--- config.mk ---
export PLATFORM = ihp-sg13g2
export DESIGN_NAME = cond_sel_pipe
export DESIGN_NICKNAME = d
export VERILOG_FILES = /design/src/rtl/cond_sel_pkg.sv /design/src/rtl/cond_sel_core.sv /design/src/rtl/cond_sel_pipe.sv
export SDC_FILE = /design/constraint.sdc
export NUM_CORES = 1
export LEC_CHECK = 0
export ABC_AREA = 1
export ABC_CLOCK_PERIOD_IN_PS = 1500
export CAP_MARGIN = 20
export CORE_UTILIZATION = 45
export DETAILED_ROUTE_END_ITERATION = 10
export DONT_BUFFER_PORTS = 1
export PLACE_DENSITY = 0.65
export RECOVER_POWER = 100
export SYNTH_ARGS = -nofsm -noshare
export SYNTH_HDL_FRONTEND = slang
export SYNTH_HIERARCHICAL = 1
export SYNTH_SLANG_ARGS = --single-unit
--- constraint.sdc ---
create_clock -name clk -period 1.5 [get_ports clk]
set_clock_uncertainty 0.05 [all_clocks]
set_input_delay 0.3 -clock clk [delete_from_list [all_inputs] [get_ports clk]]
set_output_delay 0.3 -clock clk [all_outputs]
set_load 0.1 [all_outputs]
--- src/rtl/cond_sel_pkg.sv ---
// cond_sel_pkg: shared constants for the conditional-select pipeline.
// Holds the mode encoding and mode width used by core and top.
package cond_sel_pkg;

    localparam int MODE_W = 2;

    localparam logic [MODE_W-1:0] MODE_PASS   = 2'd0;
    localparam logic [MODE_W-1:0] MODE_CLAMP  = 2'd1;
    localparam logic [MODE_W-1:0] MODE_THRESH = 2'd2;
    localparam logic [MODE_W-1:0] MODE_ABS    = 2'd3;

endpackage

--- src/rtl/cond_sel_core.sv ---
// cond_sel_core: combinational transform (pass/clamp/thresh/abs).
// Ports: data_i, mode_i, lo_i, hi_i in; result_o, hit_o (result != data) out.
module cond_sel_core
    import cond_sel_pkg::*;
#(
    parameter int WIDTH = 4
) (
    input  logic [WIDTH-1:0]  data_i,
    input  logic [MODE_W-1:0] mode_i,
    input  logic [WIDTH-1:0]  lo_i,
    input  logic [WIDTH-1:0]  hi_i,
    output logic [WIDTH-1:0]  result_o,
    output logic              hit_o
);

    localparam logic [WIDTH-1:0] MOST_NEG = {1'b1, {(WIDTH-1){1'b0}}};
    localparam logic [WIDTH-1:0] MOST_POS = {1'b0, {(WIDTH-1){1'b1}}};

    always_comb begin
        result_o = data_i;
        unique case (mode_i)
            MODE_PASS: result_o = data_i;
            MODE_CLAMP: begin
                // lo is tested first so lo > hi still has a defined result
                if (data_i < lo_i) begin
                    result_o = lo_i;
                end else if (data_i > hi_i) begin
                    result_o = hi_i;
                end
            end
            MODE_THRESH: begin
                if (data_i < lo_i) begin
                    result_o = '0;
                end
            end
            MODE_ABS: begin
                // negating the most negative value would wrap onto itself
                if (data_i == MOST_NEG) begin
                    result_o = MOST_POS;
                end else if (data_i[WIDTH-1]) begin
                    result_o = -data_i;
                end
            end
        endcase
        hit_o = (result_o != data_i);
    end

endmodule

--- src/rtl/cond_sel_pipe.sv ---
// cond_sel_pipe: 2-stage valid/ready pipeline around cond_sel_core.
// Ports: in_* sample + handshake, out_* result + handshake, cnt_clr/hit_cnt.
module cond_sel_pipe
    import cond_sel_pkg::*;
#(
    parameter int WIDTH = 4,
    parameter int CNT_W = 8
) (
    input  logic              clk,
    input  logic              rst,
    input  logic [WIDTH-1:0]  in_data,
    input  logic [MODE_W-1:0] in_mode,
    input  logic [WIDTH-1:0]  in_lo,
    input  logic [WIDTH-1:0]  in_hi,
    input  logic              in_valid,
    output logic              in_ready,
    output logic [WIDTH-1:0]  out_data,
    output logic              out_hit,
    output logic              out_valid,
    input  logic              out_ready,
    input  logic              cnt_clr,
    output logic [CNT_W-1:0]  hit_cnt
);

    localparam logic [CNT_W-1:0] CNT_MAX = '1;

    logic              s1_valid_q;
    logic [WIDTH-1:0]  s1_data_q;
    logic [MODE_W-1:0] s1_mode_q;
    logic [WIDTH-1:0]  s1_lo_q;
    logic [WIDTH-1:0]  s1_hi_q;

    logic              s2_valid_q;
    logic [WIDTH-1:0]  s2_data_q;
    logic              s2_hit_q;

    logic [CNT_W-1:0]  cnt_q;
    logic [CNT_W-1:0]  cnt_d;

    logic [WIDTH-1:0]  core_result;
    logic              core_hit;
    logic              s2_adv;
    logic              s1_adv;
    logic              out_xfer;

    assign s2_adv   = !s2_valid_q || out_ready;
    assign s1_adv   = !s1_valid_q || s2_adv;
    assign in_ready = s1_adv;
    assign out_xfer = s2_valid_q && out_ready;

    cond_sel_core #(
        .WIDTH (WIDTH)
    ) u_core (
        .data_i   (s1_data_q),
        .mode_i   (s1_mode_q),
        .lo_i     (s1_lo_q),
        .hi_i     (s1_hi_q),
        .result_o (core_result),
        .hit_o    (core_hit)
    );

    always_ff @(posedge clk) begin
        if (rst) begin
            s1_valid_q <= 1'b0;
            s1_data_q  <= '0;
            s1_mode_q  <= MODE_PASS;
            s1_lo_q    <= '0;
            s1_hi_q    <= '0;
        end else if (s1_adv) begin
            s1_valid_q <= in_valid;
            if (in_valid) begin
                s1_data_q <= in_data;
                s1_mode_q <= in_mode;
                s1_lo_q   <= in_lo;
                s1_hi_q   <= in_hi;
            end
        end
    end

    always_ff @(posedge clk) begin
        if (rst) begin
            s2_valid_q <= 1'b0;
            s2_data_q  <= '0;
            s2_hit_q   <= 1'b0;
        end else if (s2_adv) begin
            s2_valid_q <= s1_valid_q;
            if (s1_valid_q) begin
                s2_data_q <= core_result;
                s2_hit_q  <= core_hit;
            end
        end
    end

    // clear beats a coincident counted transfer
    always_comb begin
        cnt_d = cnt_q;
        if (cnt_clr) begin
            cnt_d = '0;
        end else if (out_xfer && s2_hit_q && cnt_q != CNT_MAX) begin
            cnt_d = cnt_q + CNT_W'(1);
        end
    end

    always_ff @(posedge clk) begin
        if (rst) begin
            cnt_q <= '0;
        end else begin
            cnt_q <= cnt_d;
        end
    end

    assign out_data  = s2_data_q;
    assign out_hit   = s2_hit_q;
    assign out_valid = s2_valid_q;
    assign hit_cnt   = cnt_q;

endmodule

# Word level (Yosys, flattened, before mapping)
# Index checks and enable logic that the tools add are counted.
# classes
eq_ne	6
reduce_logical	11
muxes	6
n_lt_le_gt_ge	2
addsub	2
# ops
cell	n
two-way mux 4 bit	5
case mux 4 bit (4 select lines)	1
adder 8 x 1 -> 8 bit (second input constant)	1
inequality test 8 bit (second input constant)	1
equality test 2 bit (second input constant)	2
equality test 4 bit (second input constant)	1
> comparator 4 bit	1
less-than comparator 4 bit	1
inequality test 4 bit	1
negator 4 bit	1
AND reduction 2 bit	2
logical AND 1 bit	3
equality test 2 x 1 -> 1 bit (second input constant)	1
logical NOT 1 bit	2
logical NOT 2 bit	1
logical OR 1 bit	2
OR reduction 2 bit	1
# word_totals
regBits	29
input_bits	19
word_cells	36
output_inout_bits	15

# Depth between registers and ports, before layout
# Gate-level depths: netlist of run 1.
# logic_depth
ltp_word	5
mapped_depth	16
mapped_depth_nobuf	16

# Hierarchy
# The synthesis of run 1 kept the hierarchy.
# by_module_without_submodules
mod	area_each_um2	cells_each	instances
cond_sel_pipe	2387.8	148	1
cond_sel_core	952.5	101	1

# Least setup slack after synthesis of run 1
# Ideal clock, no wire load.
# synth_timing
kind	reg2reg
start	reg s2_valid_q (netlist: out_valid)
end	reg s1_valid_q
t_arrival_ns	1.801
path_buffers	2
path_stages_with_launch	6
path_slack_ns	-0.491
period_less_slack_ns	1.991
required_time_ns	1.309
setup_time_ns	0.141
path_cell_list	dfrbpq_1 -> nand3_1 -> nand2_1 -> buf_2 -> buf_2 -> a21oi_1
# synth_via
elab_chain_len	3
# synth_lines
element	line	text
from (decl)	cond_sel_pipe.sv:33	logic s2_valid_q;
from (signal assigned)	cond_sel_pipe.sv:86	s2_valid_q <= s1_valid_q;
logical NOT 1 bit	cond_sel_pipe.sv:46	assign s2_adv = !s2_valid_q || out_ready;
logical OR 1 bit	cond_sel_pipe.sv:46	
logical OR 1 bit	cond_sel_pipe.sv:47	assign s1_adv = !s1_valid_q || s2_adv;
named net in_ready	cond_sel_pipe.sv:16	output logic in_ready,
to (signal assigned)	cond_sel_pipe.sv:70	s1_valid_q <= in_valid;
to (decl)	cond_sel_pipe.sv:27	logic s1_valid_q;
# The timed path passes the listed nets, and every way through them passes these cells.
# A chain may end at the register's enable or synchronous reset.

# Worst setup path in the final report of run 1
# layout_timing
start	reg s1_data_q[0]
end	reg s2_hit_q (netlist: out_hit)
# layout_via
elab_chain_len	5
# layout_lines
element	line	text
from (decl)	cond_sel_pipe.sv:28	logic [WIDTH-1:0] s1_data_q;
from (signal assigned)	cond_sel_pipe.sv:72	s1_data_q <= in_data;
negator 4 bit or > comparator 4 bit (tied branches)	cond_sel_core.sv:41, cond_sel_core.sv:27	
two-way mux 4 bit, on equally long branches	cond_sel_core.sv:40, cond_sel_core.sv:27	
two-way mux 4 bit, on equally long branches	cond_sel_core.sv:38, cond_sel_core.sv:25	
case mux 4 bit (4 select lines)	cond_sel_core.sv:21	unique case (mode_i)
inequality test 4 bit *	cond_sel_core.sv:45	hit_o = (result_o != data_i);
named net core_hit	cond_sel_pipe.sv:41	logic core_hit;
to (signal assigned)	cond_sel_pipe.sv:89	s2_hit_q <= core_hit;
to (decl)	cond_sel_pipe.sv:35	logic s2_hit_q;
# The timed path passes the listed nets; every way through them passes the cells marked *.

==> metrics.yaml, run 1 <==
run_status:
  outcome: "complete, no violations"
synth:
  yosysMostFrequentCell: "inv_1"
  ys.flop_type: "dfrbpq_1"
  synthDistinctLibCells: 25
  yosysSeqAreaShare: 0.425
  synth_compound_area_frac: 0.172
  ys_ff_latch: 29
  syn_area_per_cell_um2: 13.4
  synth_area_um2: 3340
  synth-simple-area-share: 0.250
  synth-xor-area-share: 0.0435
  yosysWarningCount: 4
  muxShareOfSynthArea: 0
  synth_area_leaders: "dfrbpq_1 (43%), a21oi_1 (9.8%), nand2_1 (8.3%)"
  synth_top_area_frac: 0.425
  synthCells: 249
  yosys.area.top_type: "dfrbpq_1"
  synthTopCellsByCount: "inv_1 (39), nand2_1 (38), a21oi_1 (36)"
  synth_comb_area_leader: "simple AND/OR/NAND/NOR gates"
critical_path:
  r2r_slack_ps: 100
  critPathLaunchType: "register"
  worst_ep_required_time_ps: 1550
  cp.arrival_ps: 1450
  crit_path_top_delay_cell: "dfrbpq_1"
  startpoint: "s1_data_q[0]"
  cp-end-kind: "register"
  worst-path-max-fanout: 7
  critPathKind: "reg -> reg"
  timing.critical_path.slowest_cell_delay_ps: 240
  regToRegStartpoint: "s1_data_q[0]"
  setup.worst_path.end: "out_hit"
  worstRegToRegCells: 16
  crit_top_cell: "nand2_2"
  r2r-end: "out_hit"
  path_cells: "inv_8 -> nand2_1 -> nand2_2 -> nand2_2 -> nand2_2 -> nand2_2 -> buf_1 -> nand3_1 -> nand2_1 -> nand2_1 -> nand2_1 -> nand2_2 -> nor2_2 -> nand3_1 -> o21ai_1 -> a21oi_1"
sta:
  slew_headroom: 0.819
  drv_fanout: 0
  min_period_ps: 1400
  slew_violations: 0
  hold_viol_final: 0
  finalSetupViolations: 0
  worst_slew_pin_slew_ps: 454
  fmax_ghz: 0.712
  fin_crit_sh: 0.936
  fin_ws_ps: 95.9
  grt_setup_unrepaired: "no"
power_and_ir_drop:
  power_density_nw_per_um2: 475
  ir_worst_vdd_v: 0.00387
  seqPwrFrac: 0.622
  pwr-share-clk: 0.248
  switching_share: 0.220
  comb_power_share: 0.130
  internal-power_uw: 1430
  power.switching_uw: 404
  power_leakage_uw: 0.213
  finalPower_uw: 1840
min_path:
  hold_depth: 1
  hp-class: "in -> reg"
  min_from: "rst"
die:
  dieHeight_um: 121
  start_util: 0.470
  ioPinCount: 34
  die-width_um: 121
  dieArea_um2: 14700
  n_tap_cell: 0
  core_area_um2: 7110
  num_rows: 22
global_route:
  grt_remaining_overflow: 0
  grt_pass1_vias: 1694
  grt_start_max_net_pins: 9
  antenna_found_initial: 0
  grtUsageTotal: 0.0587
  grt_pass1_wl_mm: 9.53
route:
  detail-route-antenna-nets: 0
  drt_wl_total_mm: 5.77
  dr_total_vias: 1619
  wire_per_inst_um: 18.4
  dr.pass1.iters: 4
  viasPerCell: 5.16
  drc_errors: 0
  drt_iter0_drc: 82
placement:
  place_ws_ps: 57.6
  globalplace.congestion: 0.491
  io_buffers: 0
  dp_hpwl_mm: 4.66
cells_and_area:
  diodes: 0
  syn_to_final_growth_pct: 15.8
  fin_nets: 328
  layout-drive-gt1-share: 0.127
clock_tree:
  clock_latency_ps: 220
  cts_root_buffer: "buf_4"
  clockBufferDepth: 2
  cts_tree: "built"
  cts_buffers: 9
  holdBufCountCts: 0
  clk_pin_slew_worst_paths_ps: 40
  htree_levels: 3
  clock-sinks: 29
job:
  drv_cap: 0
## metal layers
layer | routed length [µm] | vias up | share of wire | GRT usage
Metal1 | - | 920 | - | -
Metal2 | 3080 | 687 | 0.53 | 0.141
Metal3 | 2640 | 12 | 0.46 | 0.0976
Metal4 | 49 | 0 | 0.0085 | 0.00130
Metal5 | 0 | - | 0 | 0
## final cells by class
cell class / instances / area, µm²
multi-input cells: 169 / 1550
clock buffers: 13 / 160
fillers: 441 / 3240
flip-flops and latches: 29 / 1430
tie cells: 29 / 210
repair buffers: 28 / 236
clock inverters: 3 / 16.3
inverters: 43 / 265
## worst max-delay path, delay by kind of cell (launching register included)
kind | cells | cell delay [ps]
AOI/OAI and AO/OA | 2 | 150
DFF | 1 | 240
buffers and inverters | 2 | 140
and+or+nand+nor | 12 | 710
## cells by family (layout without fill, tap and decap cells)
logic type,Yosys count,after routing
compound gates,62,62
flops,29,29
other cells,1,29
buf+inv,50,87
xor+xnor,10,10
simple gates,97,97
## flip-flops by register name, indices dropped and copies added (netlist names)
| signal | count |
|---|---|
| s1_mode_q | 2 |
| s1_data_q | 4 |
| out_data | 4 |
| out_hit | 1 |
| s1_valid_q | 1 |
| s1_hi_q | 4 |
| hit_cnt | 8 |
| out_valid | 1 |
| s1_lo_q | 4 |
## through the flow
step                cells  hold WS, ps  instance area (µm²)   util  TNS (ps)
global placement      293          244                 3630  0.511         0
global route          314         64.8                 3870  0.544         0
finish                314         82.4                 3870  0.544         0
CTS                   309         74.6                 3810  0.536         0
floorplan             277          226                 3610      -     -3020
detailed placement    293          246                 3630  0.511         0
## power groups by stage
stage	combinational (µW)	sequential [µW]	clock, µW
final	239	1140	455
after floorplan	181	1160	0
after global placement	215	1150	0
after global routing	270	1150	508
after CTS	222	1140	471
after detailed placement	221	1150	0
## how the worst min path moves through the flow
stage            endpoint  slack [ps]
6_report       s1_valid_q          80
5_1_grt        s1_valid_q          60
4_1_cts        s1_valid_q          70
3_5_place_dp   s1_lo_q[1]         250
3_3_place_gp   s1_lo_q[1]         240
2_1_floorplan  s1_lo_q[0]         230
## layout by cell type, fill, tap and decap left out
cell type / instances
nand4_1: 2
nor2b_1: 2
dfrbpq_2: 3
buf_1: 30
a22oi_1: 1
buf_8: 2
a21oi_1: 35
tiehi: 29
nand2_2: 14
xor2_1: 4
xnor2_1: 6
nor2_1: 12
buf_4: 9
nor2_2: 4
dfrbpq_1: 26
inv_2: 3
o21ai_1: 23
nand2_1: 38
and3_1: 1
inv_1: 41
nor3_1: 4
nand2b_1: 2
nand3_1: 18
a21oi_2: 3
inv_8: 2
## repair_timing
item | 4_1_cts | 5_1_grt
gates resized for setup | 0 | 10
setup buffers | 0 | 5
endpoints found under the setup margin | 0 | 1
Note: power is estimated with default switching activity, not from simulation.
==> run 2: changes to the inputs <==
--- a/config.mk
+++ b/config.mk
@@ -8,11 +8,11 @@
 export ABC_AREA = 1
 export ABC_CLOCK_PERIOD_IN_PS = 1500
 export CAP_MARGIN = 20
+export CORE_ASPECT_RATIO = 1.75
 export CORE_UTILIZATION = 45
 export DETAILED_ROUTE_END_ITERATION = 10
 export DONT_BUFFER_PORTS = 1
 export PLACE_DENSITY = 0.65
-export RECOVER_POWER = 100
 export SYNTH_ARGS = -nofsm -noshare
 export SYNTH_HDL_FRONTEND = slang
 export SYNTH_HIERARCHICAL = 1
==> run 2 against run 1 <==
Against the previous run: via count about the same; sequential share of layout area shrank 0.37 points; non-clock buffer count is 7 higher; register-to-register slack about the same; clock power is 2% lower; fmax decreased by 0.48%; sequential power barely moved; utilization is 0.78 points higher; design area grew 1.4%; hold slack worse by 2.4 ps; critical path type unchanged; largest power group unchanged.
==> metrics.yaml, run 2 (synthesized netlist as in run 1, its figures left out) <==
run_status:
  outcome: "complete, no violations"
clock_tree:
  cts_tree: "built"
  clock_latency_ps: 220
  htree_levels: 3
  clk_pin_slew_worst_paths_ps: 40
  holdBufCountCts: 0
  cts_buffers: 9
  clock-sinks: 29
  clockBufferDepth: 2
  cts_root_buffer: "buf_4"
die:
  ioPinCount: 34
  n_tap_cell: 0
  start_util: 0.470
  num_rows: 29
  die-width_um: 100
  dieArea_um2: 14900
  core_area_um2: 7100
  dieHeight_um: 149
route:
  viasPerCell: 5.04
  wire_per_inst_um: 18.1
  detail-route-antenna-nets: 0
  drt_iter0_drc: 94
  dr.pass1.iters: 4
  drt_wl_total_mm: 5.82
  dr_total_vias: 1618
  drc_errors: 0
critical_path:
  cp.arrival_ps: 1460
  critPathKind: "reg -> reg"
  worst-path-max-fanout: 6
  critPathLaunchType: "register"
  worst_ep_required_time_ps: 1550
  cp-end-kind: "register"
cells_and_area:
  fillers: 432
  fin_nets: 335
  final_cell_mix: "inv_1 (42), nand2_1 (37), buf_1 (37), a21oi_1 (35), tiehi (29)"
  layout-drive-gt1-share: 0.137
  largest_reg_flops: 8
  regArea_um2: 1430
  final_cells: 321
  multi_input_area_um2: 1570
  diodes: 0
  final_common_cell: "inv_1"
  final_util: 0.552
  syn_to_final_growth_pct: 17.4
sta:
  worst_slew_pin_slew_ps: 466
  slew_headroom: 0.814
  grt_setup_unrepaired: "yes"
  finalSetupViolations: 0
  fin_crit_sh: 0.941
  hold-worst-slack_ps: 80.0
  drv_fanout: 0
  hold_viol_final: 0
  slew_violations: 0
  fmax_ghz: 0.709
  fin_tns_setup_ps: 0
  min_period_ps: 1410
global_route:
  grt_pass1_vias: 1564
  antenna_found_initial: 0
  grt_pass1_wl_mm: 9.53
  grtUsageTotal: 0.0605
  grt_start_max_net_pins: 9
  grt_remaining_overflow: 0
power_and_ir_drop:
  power.switching_uw: 398
  switching_share: 0.217
  internal-power_uw: 1430
  comb_power_share: 0.131
  power_leakage_uw: 0.209
  ir_worst_vdd_v: 0.00521
  seqPwrFrac: 0.625
  power_density_nw_per_um2: 467
  pwr-share-clk: 0.244
placement:
  globalplace.congestion: 0.459
  io_buffers: 0
  dp_cells: 297
  dp_hpwl_mm: 4.84
job:
  drv_cap: 0
min_path:
  hp-class: "in -> reg"
[run 2: cell count changes in the layout (fill, tap and decap cells not counted), sizes merged]
cell	delta
buf	+7
[run 2: timing repair]
action                     4_1_cts  5_1_grt
resized for setup                0        8
setup buffers                    0        8
setup endpoints to repair        0        2
[run 2: path summary, 6_finish.rpt]
| kind | slack, ps | cells after the start | from | to |
|---|---|---|---|---|
| setup / recovery | 90 | 15 | s1_data_q[3] | out_hit |
| hold / removal | 80 | 1 | rst | s1_valid_q |
| setup reg to reg | 90 | 15 | s1_data_q[3] | out_hit |
| hold reg to reg | 250 | 2 | s1_lo_q[0] | s1_lo_q[0] |
[run 2: layout make-up]
type / instances / area share
Multi-Input combinational cell: 169 / 0.399
Sequential cell: 29 / 0.365
Clock buffer: 13 / 0.0407
Tie cell: 29 / 0.0537
Timing Repair Buffer: 35 / 0.0694
Inverter: 43 / 0.0680
Clock inverter: 3 / 0.00416
[run 2: worst max-delay path, cell delays in order (launching register included)]
cell	delay (ps)
dfrbpq_2	210
buf_1	80
xor2_1	110
nor2_2	50
nand2_2	50
nand2_2	110
nand2_2	50
nand3_1	110
nand2_2	70
nand2_2	50
nand2_2	40
nand2_2	50
nor2_2	50
nand3_1	70
o21ai_1	90
a21oi_1	50
[run 2: power by group through the flow]
| stage | Combinational (µW) | Sequential [µW] | Clock [µW] |
|---|---|---|---|
| after global routing | 271 | 1150 | 508 |
| after floorplan | 181 | 1160 | 0 |
| after CTS | 226 | 1140 | 463 |
| after detailed placement | 226 | 1150 | 0 |
| after global placement | 224 | 1150 | 0 |
| final | 240 | 1150 | 447 |
[run 2: layer usage]
layer,vias up,wire (µm),track usage
Metal4,0,165,0
Metal5,-,0,0
Metal1,935,-,-
Metal2,657,3810,0.183
Metal3,26,1850,0.0706
[run 2: stage by stage]
stage	total power, µW	setup WS (ps)	instance area, µm²
after floorplan	1340	-221	3610
after global placement	1380	58.2	3660
after detailed placement	1380	20.0	3660
after CTS	1830	2.66	3830
after global routing	1930	-43.3	3920
final	1830	89.2	3920
==> run 3: changes to the inputs <==
--- a/config.mk
+++ b/config.mk
@@ -12,6 +12,7 @@
 export CORE_UTILIZATION = 45
 export DETAILED_ROUTE_END_ITERATION = 10
 export DONT_BUFFER_PORTS = 1
+export GPL_TIMING_DRIVEN = 0
 export PLACE_DENSITY = 0.65
 export SYNTH_ARGS = -nofsm -noshare
 export SYNTH_HDL_FRONTEND = slang
==> run 3 against run 2 <==
Against the previous run: the run now ends with setup timing unresolved; clock power increased by 2%; utilization grew 3.3 points; clock-buffer cell count stayed put; sequential power about the same; worst setup slack got worse by 520 ps; via count up 1.8%; first-iteration DRC count rose by 8.5%; critical path depth decreased by 8; register-to-register slack got worse by 520 ps; combinational power rose by 11%; critical path type unchanged; critical endpoint is now s1_valid_q; largest cell class unchanged; largest power group unchanged.
==> metrics.yaml, run 3 (synthesized netlist as in run 1, its figures left out) <==
cells_and_area:
  syn_to_final_growth_pct: 24.5
  fin_nets: 329
  fillers: 425
  regArea_um2: 1440
  multi_input_area_um2: 1600
  largest_reg_flops: 8
  final_common_cell: "inv_1"
  layout-drive-gt1-share: 0.210
  diodes: 0
  final_cell_mix: "inv_1 (41), nand2_1 (37), a21oi_1 (29), tiehi (29), o21ai_1 (23)"
global_route:
  grt_pass1_vias: 1578
  grt_pass1_wl_mm: 10.2
  antenna_found_initial: 0
  grt_start_max_net_pins: 9
  grt_remaining_overflow: 0
  grtUsageTotal: 0.0659
sta:
  fin_crit_sh: 1.28
  slew_headroom: 0.624
  worst_slew_pin_slew_ps: 943
  fmax_ghz: 0.519
  finalSetupViolations: 16
  min_period_ps: 1930
  hold-worst-slack_ps: 76.2
  drv_fanout: 0
  hold_viol_final: 0
  slew_violations: 0
  fin_tns_setup_ps: -6180
  fin_ws_ps: -426
  grt_setup_unrepaired: "yes"
route:
  detail-route-antenna-nets: 0
  dr_total_vias: 1647
  drt_wl_total_mm: 6.41
  top_layer_used: "Metal4"
  wire_per_inst_um: 20.3
  drc_errors: 0
  metal3_length_mm: 2.05
  dr.pass1.iters: 4
  wl_metal4_um: 162
  drt_iter0_drc: 102
  viasPerCell: 5.23
  wl_metal2_mm: 4.20
clock_tree:
  cts_root_buffer: "buf_4"
  htree_levels: 3
  cts_buffers: 9
  cts_tree: "built"
  clk_pin_slew_worst_paths_ps: 40
  clockBufferDepth: 2
  clock-sinks: 29
  clock_latency_ps: 220
  holdBufCountCts: 0
critical_path:
  crit_path_top_delay_cell: "nand3_1"
  timing.critical_path.slowest_cell_delay_ps: 830
  worst_ep_required_time_ps: 1540
  cp.arrival_ps: 1960
  critPathKind: "reg -> reg"
  worst-path-max-fanout: 8
  cp-end-kind: "register"
  critPathLaunchType: "register"
  path_cells: "nand3_1 -> nand2_2 -> buf_8 -> buf_16 -> buf_16 -> buf_16 -> a21oi_1"
  crit_top_cell: "buf_16"
die:
  dieArea_um2: 14900
  start_util: 0.470
  dieHeight_um: 149
  core_area_um2: 7100
  num_rows: 29
  die-width_um: 100
  ioPinCount: 34
  n_tap_cell: 0
power_and_ir_drop:
  ir_worst_vdd_v: 0.00769
  power_leakage_uw: 0.202
  finalPower_uw: 1880
  power_density_nw_per_um2: 453
placement:
  io_buffers: 0
  globalplace.congestion: 0.460
  dp_hpwl_mm: 5.08
run_status:
  failed_checks: "setup timing"
  outcome: "finished with violations"
min_path:
  hp-class: "in -> reg"
job:
  drv_cap: 0
==> run 3: metrics by stage <==
step           setup slack [ps]  cells   util  instance area (µm²)
4_1_cts                    -404    306  0.573                 4070
6_report                   -426    315  0.585                 4160
3_5_place_dp               -848    283  0.514                 3650
3_3_place_gp               -326    277  0.508                 3610
5_1_grt                    -511    315  0.585                 4160
2_1_floorplan              -221    277      -                 3610
==> run 3: layout make-up <==
type / count / area share
clock buffers: 13 / 0.0384
plain buffers: 6 / 0.0327
multi-input cells: 169 / 0.384
flip-flops and latches: 29 / 0.346
repair buffers: 23 / 0.0798
inverters: 43 / 0.0637
tie cells: 29 / 0.0506
clock inverters: 3 / 0.00393
==> run 3: power by group <==
group          switching, µW  internal, µW
clock network            201           255
registers               67.2          1090
logic                    150           117
==> run 3: worst paths after layout <==
| path | slack (ps) | endpoint | from | depth (start not counted) |
|---|---|---|---|---|
| setup / recovery | -430 | s1_valid_q | out_valid | 7 |
| hold / removal | 80 | out_valid | rst | 1 |
| setup reg to reg | -430 | s1_valid_q | out_valid | 7 |
| hold reg to reg | 270 | s1_lo_q[1] | s1_lo_q[1] | 2 |
==> run 3: what timing repair did <==
item,CTS,global route
setup buffers,7,10
setup endpoints to repair,23,24
hold endpoints to repair,0,0
gates resized for setup,23,11
pin swaps,9,10
==> run 3: worst max-delay path: cells and delay by family (launching register included) <==
kind | cells | cell delay, ps
AND/OR/NAND/NOR | 2 | 1010
flip-flops | 1 | 340
buffers and inverters | 4 | 330
AO/OA/AOI/OAI | 1 | 50
==> run 3: layer usage <==
metal / track usage / vias up
Metal1: - / 927
Metal2: 0.201 / 695
Metal3: 0.0760 / 25
Metal4: 0 / 0
Metal5: 0 / -
